===== config.mk =====
export PLATFORM = ihp-sg13g2
export DESIGN_NAME = mult_share_arbiter
export DESIGN_NICKNAME = d
export VERILOG_FILES = /design/src/rtl/mult_share_arbiter.sv
export SDC_FILE = /design/constraint.sdc
export NUM_CORES = 1
export LEC_CHECK = 0
export BUFFER_PORTS_ARGS = -buffer_cell sg13g2_buf_2
export CORE_ASPECT_RATIO = 1.2
export CORE_MARGIN = 20
export CORE_UTILIZATION = 50
export DETAILED_ROUTE_END_ITERATION = 8
export PLACE_DENSITY_LB_ADDON = 0.3
export SKIP_LAST_GASP = 1
export SYNTH_ARGS = -nofsm -noshare
export SYNTH_HDL_FRONTEND = slang
export SYNTH_SLANG_ARGS = --single-unit

===== constraint.sdc =====
create_clock -name clk -period 1.8 [get_ports clk]
set_input_delay 0.27 -clock clk [delete_from_list [all_inputs] [get_ports clk]]
set_output_delay 0.27 -clock clk [all_outputs]
set_load 0.1 [all_outputs]

===== src/rtl/mult_share_arbiter.sv =====
// mult_share_arbiter: round-robin sharing of one external 8x8 shift-add multiplier
// between N_REQ requesters. One operation is in flight at a time: accept an operand
// pair, pulse mul_start, wait for mul_done, then present the tagged product on the
// response channel until it is consumed.
//
// Optional build macro MULT_SHARE_WATCHDOG_EN adds a BUSY-state watchdog that aborts
// an operation after TIMEOUT cycles without mul_done, returning a zero product with
// rsp_err set. Without the macro BUSY waits indefinitely and rsp_err is tied low.

module mult_share_arbiter #(
  parameter int unsigned N_REQ   = 4,
  parameter int unsigned IDW     = 2,
  parameter int unsigned TIMEOUT = 32
) (
  input  logic               clk,
  input  logic               rst,
  input  logic [N_REQ-1:0]   req_valid,
  output logic [N_REQ-1:0]   req_ready,
  input  logic [8*N_REQ-1:0] req_b,
  input  logic [8*N_REQ-1:0] req_q,
  output logic               rsp_valid,
  input  logic               rsp_ready,
  output logic [15:0]        rsp_result,
  output logic [IDW-1:0]     rsp_id,
  output logic               rsp_err,
  output logic               mul_start,
  output logic [7:0]         mul_b,
  output logic [7:0]         mul_q,
  input  logic [15:0]        mul_result,
  input  logic               mul_done
);

  typedef enum logic [1:0] {
    StIdle  = 2'd0,
    StStart = 2'd1,
    StBusy  = 2'd2,
    StResp  = 2'd3
  } state_e;

  state_e         state_q, state_d;
  logic [IDW-1:0] rr_ptr_q, rr_ptr_d;
  logic [IDW-1:0] id_q, id_d;
  logic [7:0]     mul_b_q, mul_b_d;
  logic [7:0]     mul_q_q, mul_q_d;
  logic [15:0]    result_q, result_d;

`ifdef MULT_SHARE_WATCHDOG_EN
  localparam int unsigned WdW = $clog2(TIMEOUT + 1);

  logic [WdW-1:0] wd_q, wd_d;
  logic           err_q, err_d;
`else
  logic unused_timeout;
  assign unused_timeout = (TIMEOUT != 32'd0);
`endif

  // Per-requester operand lanes, split once so the grant mux indexes an array.
  logic [7:0] lane_b [N_REQ];
  logic [7:0] lane_q [N_REQ];

  for (genvar i = 0; i < N_REQ; i++) begin : g_lanes
    assign lane_b[i] = req_b[8*i +: 8];
    assign lane_q[i] = req_q[8*i +: 8];
  end

  logic           grant_found;
  logic [IDW-1:0] grant_idx;
  logic [IDW-1:0] grant_next;

  // Round-robin search: first valid requester at or after rr_ptr, wrapping at N_REQ.
  always_comb begin
    int unsigned    cand;
    logic [IDW-1:0] cand_id;
    cand        = 0;
    cand_id     = '0;
    grant_found = 1'b0;
    grant_idx   = '0;
    for (int unsigned k = 0; k < N_REQ; k++) begin
      cand = 32'(rr_ptr_q) + k;
      if (cand >= N_REQ) begin
        cand = cand - N_REQ;
      end
      cand_id = IDW'(cand);
      if (!grant_found && req_valid[cand_id]) begin
        grant_found = 1'b1;
        grant_idx   = cand_id;
      end
    end
  end

  // Pointer moves one past the winner so the winner becomes lowest priority.
  always_comb begin
    grant_next = grant_idx + 1'b1;
    if (grant_idx == IDW'(N_REQ - 1)) begin
      grant_next = '0;
    end
  end

  // Ready is only offered in IDLE, and only to the round-robin winner.
  always_comb begin
    req_ready = '0;
    if (state_q == StIdle && grant_found) begin
      req_ready[grant_idx] = 1'b1;
    end
  end

  // Next-state and datapath register updates.
  always_comb begin
    state_d  = state_q;
    rr_ptr_d = rr_ptr_q;
    id_d     = id_q;
    mul_b_d  = mul_b_q;
    mul_q_d  = mul_q_q;
    result_d = result_q;
`ifdef MULT_SHARE_WATCHDOG_EN
    wd_d     = wd_q;
    err_d    = err_q;
`endif
    unique case (state_q)
      StIdle: begin
        if (grant_found) begin
          mul_b_d  = lane_b[grant_idx];
          mul_q_d  = lane_q[grant_idx];
          id_d     = grant_idx;
          rr_ptr_d = grant_next;
`ifdef MULT_SHARE_WATCHDOG_EN
          err_d    = 1'b0;
`endif
          state_d  = StStart;
        end
      end
      StStart: begin
        // A mul_done seen here belongs to nothing we issued; it is dropped.
`ifdef MULT_SHARE_WATCHDOG_EN
        wd_d    = '0;
`endif
        state_d = StBusy;
      end
      StBusy: begin
        if (mul_done) begin
          result_d = mul_result;
          state_d  = StResp;
`ifdef MULT_SHARE_WATCHDOG_EN
        end else if (wd_q == WdW'(TIMEOUT - 1)) begin
          // Last permitted BUSY cycle expired without a result: abort.
          result_d = 16'h0000;
          err_d    = 1'b1;
          state_d  = StResp;
        end else begin
          wd_d = wd_q + 1'b1;
`endif
        end
      end
      StResp: begin
        if (rsp_ready) begin
          state_d = StIdle;
        end
      end
      default: state_d = StIdle;
    endcase
  end

  // State and datapath registers with synchronous reset.
  always_ff @(posedge clk) begin
    if (rst) begin
      state_q  <= StIdle;
      rr_ptr_q <= '0;
      id_q     <= '0;
      mul_b_q  <= '0;
      mul_q_q  <= '0;
      result_q <= '0;
    end else begin
      state_q  <= state_d;
      rr_ptr_q <= rr_ptr_d;
      id_q     <= id_d;
      mul_b_q  <= mul_b_d;
      mul_q_q  <= mul_q_d;
      result_q <= result_d;
    end
  end

`ifdef MULT_SHARE_WATCHDOG_EN
  // Watchdog counter and abort flag.
  always_ff @(posedge clk) begin
    if (rst) begin
      wd_q  <= '0;
      err_q <= 1'b0;
    end else begin
      wd_q  <= wd_d;
      err_q <= err_d;
    end
  end

  assign rsp_err = err_q;
`else
  assign rsp_err = 1'b0;
`endif

  assign rsp_valid  = (state_q == StResp);
  assign mul_start  = (state_q == StStart);
  assign rsp_result = result_q;
  assign rsp_id     = id_q;
  assign mul_b      = mul_b_q;
  assign mul_q      = mul_q_q;

endmodule


# --- Word-level counts from Yosys, hierarchy flattened ---
# Cells that the tools add are included.
totals:
  ff_bits: 38
  latchBits: 0
  ramBits: 0
  mem_bits_ro: 0
  out_inout_bits: 41
  elab_cells: 79
  mem_count: 0
classes:
  n_addsub: 8
  mul: 0
  div_mod_pow: 0
  n_lt_le_gt_ge: 11
  eq_ne: 7
  shifts: 0
  muxes: 34
  n_bitwise: 1
  n_reduce_logical: 12
ops:
  columns: ["op", "n"]
  rows:
  - ["8-bit binary-select mux with 2-bit select", 2]
  - ["8-bit 2-to-1 mux", 4]
  - ["2-bit 2-to-1 mux", 12]
  - ["2-bit by 3-bit less-than comparator with 1-bit output (second input constant)", 5]
  - ["3-bit >= comparator (second input constant)", 4]
  - ["1-bit 2-to-1 mux", 9]
  - ["1-bit binary-select mux with 2-bit select", 4]
  - ["2-bit one-hot mux with 4 select lines", 1]
  - ["2-bit by 1-bit subtractor with 2-bit output (second input constant)", 4]
  - ["2-bit by 2-bit adder with 3-bit output (second input constant)", 2]
  - ["2-bit == test (second input constant)", 3]
  - ["1-bit logical AND", 5]
  - ["4-bit 2-to-1 mux", 1]
  - ["2-bit != test (second input constant)", 2]
  - ["2-bit AND reduction", 2]
  - ["2-bit by 1-bit adder with 3-bit output (second input constant)", 1]
  - ["2-bit by 3-bit >= comparator with 1-bit output (second input constant)", 1]
  - ["1-bit zero test", 3]
  - ["2-bit NOT with 3-bit output", 1]
  - ["3-bit AND reduction", 1]
  - ["2-bit by 1-bit adder with 2-bit output (second input constant)", 1]
  - ["1-bit demux with 2-bit select", 1]
  - ["2-bit by 1-bit == test with 1-bit output (second input constant)", 1]
  - ["2-bit by 1-bit >= comparator with 1-bit output (second input constant)", 1]
  - ["other kinds (2)", 2]

# --- Logic depth before layout (Yosys ltp) ---
depth:
  depth_word: 19
  depth_mapped: 8
  ltp_nobuf: 6

# --- Worst setup path before layout ---
# No wires, ideal clock.
synth_timing:
  path_kind: "input port to output port"
  start: "input req_valid[2]"
  end: "output req_ready[0]"
  arrival_ns: 1.617
  slack_ns: -0.087
  cell_stages: 5
  path_cell_list: "nor2b_1 a221oi_1 buf_4 buf_4 nor3_1"
synth_between:
  elab_chain_len: 17
  elab_cells_between_ends: 29
synth_lines:
  columns: ["element", "line", "source"]
  rows:
  - ["start: declaration", "17", "input logic [N_REQ-1:0] req_valid,"]
  - ["1-bit binary-select mux with 2-bit select", "84", "if (!grant_found && req_valid[cand_id]) begin"]
  - ["1-bit 2-to-1 mux (implied by the code)", "84", null]
  - ["1-bit 2-to-1 mux", "84", null]
  - ["1-bit zero test", "84", null]
  - ["1-bit logical AND", "84", null]
  - ["1-bit 2-to-1 mux", "84", null]
  - ["1-bit zero test", "84", null]
  - ["1-bit logical AND", "84", null]
  - ["1-bit 2-to-1 mux", "84", null]
  - ["1-bit zero test", "84", null]
  - ["1-bit logical AND", "84", null]
  - ["2-bit 2-to-1 mux", "84", null]
  - ["2-bit by 3-bit less-than comparator with 1-bit output (implied by the code) / 2-bit by 1-bit >= comparator with 1-bit output (equally long branches)", "103", "req_ready[grant_idx] = 1'b1;"]
  - ["1-bit logical AND (implied by the code)", "103", null]
  - ["1-bit 2-to-1 mux (implied by the code)", "103", null]
  - ["1-bit demux with 2-bit select", "103", null]
  - ["4-bit 2-to-1 mux *", "102", "if (state_q == StIdle && grant_found) begin"]
  - ["end: declaration", "18", "output logic [N_REQ-1:0] req_ready,"]
# Mark *: on every way between the ends. The rest lies on a longest branch, timed or not. The select of a mux whose other input is x is not followed.

# --- Worst setup path after layout ---
layout_timing:
  start: "register rr_ptr_q[1]"
  end: "output req_ready[1]"
layout_between:
  elab_chain_len: 19
  elab_cells_between_ends: 44
layout_lines:
  columns: ["element", "line", "source"]
  rows:
  - ["start: declaration", "41", "logic [IDW-1:0] rr_ptr_q, rr_ptr_d;"]
  - ["start signal: assignment", "174", "rr_ptr_q <= rr_ptr_d;"]
  - ["branches (longest 18 deep; another with 2-bit by 1-bit adder with 3-bit output)", null, null]
  - ["4-bit 2-to-1 mux *", "102", null]
# Mark *: on every way between the ends. The select of a mux whose other input is x is not followed.

==> flow_summary.ini <==
[run_status]
status = finished, final reports clean

[cts]
clk_latency_ns = 0.22
cts_made_buffers = 9
cts_htree_levels = 3
clockRootBuffer = buf_4
clkSinkCount = 38
post_cts_resized = 0
cts_tree = done
clk_path_buf_depth = 2
clk_pin_slew_ns = 0.04
hold_buffers = 0
postCtsSetupRepairBufs = 0

[power_and_ir_drop]
seqPwrFrac_pct = 50.8
p_leak_uw = 0.145
netSwitchingFraction_pct = 32.1
intPower_uw = 1760
ir_drop_v = 0.00382
comb_power_share_pct = 34.7
clkPwrFrac_pct = 14.5
power.switching_uw = 834
powerDensity_mw_per_mm2 = 479

[floorplanning]
die_x_um = 120
fp.dieArea_mm2 = 0.0163
taps = 0
core_area_mm2 = 0.00723
dieHeight_um = 136
start_util_pct = 53.2
rows = 24
top_level_ports = 129

[timing]
skew_ns = 0.00442
fin_crit_ns = 1.53
rsz0062_at_grt = no
tns_ns = 0
setup_viol = 0
fanout_violations = 0
max_slew_margin_pct = 90.4
clock.fmax_mhz = 655
hold_viol = 0
drv_slew = 0
finalCritPeriodShare_pct = 84.9
tightest_slew_ns = 0.242

[synthesis]
synth.area.top_cells = dfrbpq_1 48%, mux2_1 16%, nand2_1 13%
syn_inst = 227
yosysTopAreaCell = dfrbpq_1
syn_avg_cell_area_um2 = 16.9
synth-seq-area-share_pct = 48.4
synth_seq_cells = 38
netlist_area_mm2 = 0.00384
synth_cell_type_count = 26
yosysWarnings = 1
synth_top_area_share_pct = 48.4

[setup_path]
worstSetupPathDepth = 5
critPathMaxStageDelay_ns = 0.24
crit_fanout = 4
ff2ff_path_depth = 7
crit_path_end_kind = primary output
crit_arrival_ns = 1.26
path_class = reg2out
cp_top_family = simple AND/OR/NAND/NOR gates
critPathRequiredTime_ns = 1.53
start_kind = flop
critPathSlowestCell = buf_2
path_cells = mux2_1 > a221oi_1 > nand2_1 > nor2_1 > buf_2
critPathBufInv = 1

[place]
routabilityCongestion = 0.581
port-buffer-count = 127
dp_hpwl_um = 8240

[run]
maxCapViolations = 0

[layout]
diodes = 0
area_growth_pct = 41.2
utilization_pct = 75.1
nets = 496
layout-drive-gt1-share_pct = 35.3

[min_path]
hold-path-cell-count = 2
min_path_type = in2reg

[global_route]
grt_start_max_net_pins = 9
overflow = 0
grt_pass1_wl_um = 14000
antenna_found_initial = 0
grtUsageTotal_pct = 8.22
grt_pass1_vias = 2090

[detailed_routing]
drc = 0
first_iter_violations = 94
num_vias = 2008
wl_per_cell_um = 23.8
dr.pass1.iters = 4
routed_via_density = 4.92
ant_nets = 0
wl_um = 9700
## registers in the layout, indices dropped and copies added, names as in the netlist
name        flops
mul_b           8
mul_q           8
state_q         2
rr_ptr_q        2
rsp_result     16
rsp_id          2
## placed cells by master, fill, tap and decap left out, drive strengths merged, types with 2 or more instances in the layout
master  count
dfrbpq     38
a221oi      2
inv         5
nand2      70
nor3        4
buf       157
nor2        5
nor2b       5
nand2b      2
or2         2
and2        2
mux2       33
a22oi      16
tiehi      38
a21oi      24
## cell type report
| type | count | area (µm²) |
|---|---|---|
| flip-flops and latches | 38 | 1860 |
| fillers | 354 | 1800 |
| multi-input cells | 169 | 1770 |
| repair buffers | 148 | 1360 |
| tie cells | 39 | 283 |
| clock buffers | 9 | 131 |
| inverters | 3 | 16.3 |
| clock inverters | 2 | 10.9 |
## cells by family (layout without fill, tap and decap cells)
kind of cell           Yosys count  count (layout)  share of synthesized area [%]
XOR/XNOR                         1               1                          0.378
other                            2              39                          0.378
AO/OA/AOI/OAI                   44              44                           11.5
AND/OR/NAND/NOR                 91              91                           18.5
multiplexers                    33              33                           15.6
buffers and inverters           18             162                           5.19
flip-flops                      38              38                           48.4
## power by group through the flow
| stage | clock network, µW | registers, µW | logic [µW] |
|---|---|---|---|
| 6_report | 377 | 1320 | 901 |
| 5_1_grt | 426 | 1330 | 948 |
| 4_1_cts | 390 | 1320 | 903 |
| 3_5_place_dp | 0 | 1340 | 901 |
| 3_3_place_gp | 0 | 1330 | 890 |
| 2_1_floorplan | 0 | 1640 | 379 |
## Yosys cell counts (all sizes together)
cell type  count
nor3           4
or2            2
inv            3
tielo          1
a221oi         2
a21oi         24
buf           15
nor2b          5
a22oi         16
tiehi          1
nor4           1
a21o           1
o21ai          1
nor2           5
nand2         70
xnor2          1
dfrbpq        38
nand2b         2
and2           2
mux2          33
## routing by layer
metal	wire length, µm	up-vias	share of wire, %	track usage [%]
Metal5	0	-	0	0
Metal4	160	0	1.6	0
Metal3	4110	26	42	12.2
Metal2	5430	851	56	22.0
Metal1	-	1131	-	-
## stage by stage
| stage | power, µW | cell area, µm² | cells | worst slack [ns] | hold WS [ns] |
|---|---|---|---|---|---|
| floorplan | 2020 | 4110 | 264 | -0.0865 | 0.341 |
| global placement | 2220 | 5290 | 397 | 0.259 | 0.285 |
| detailed placement | 2240 | 5290 | 397 | 0.241 | 0.290 |
| CTS | 2610 | 5430 | 408 | 0.265 | 0.184 |
| global route | 2700 | 5430 | 408 | 0.139 | 0.175 |
| finish | 2600 | 5430 | 408 | 0.273 | 0.191 |
## worst paths after layout
path	start	to	slack (ns)
hold / removal	rsp_ready	state_q[1]$_SDFFE_PP0P_	0.19
setup reg to reg	rr_ptr_q[1]$_SDFFE_PP0P_	mul_q[3]$_SDFFE_PP0P_	0.31
setup / recovery	rr_ptr_q[1]$_SDFFE_PP0P_	req_ready[1]	0.27
hold reg to reg	rsp_result[8]$_SDFFE_PP0P_	rsp_result[8]$_SDFFE_PP0P_	0.30
Note: power is estimated with default switching activity, not from simulation.
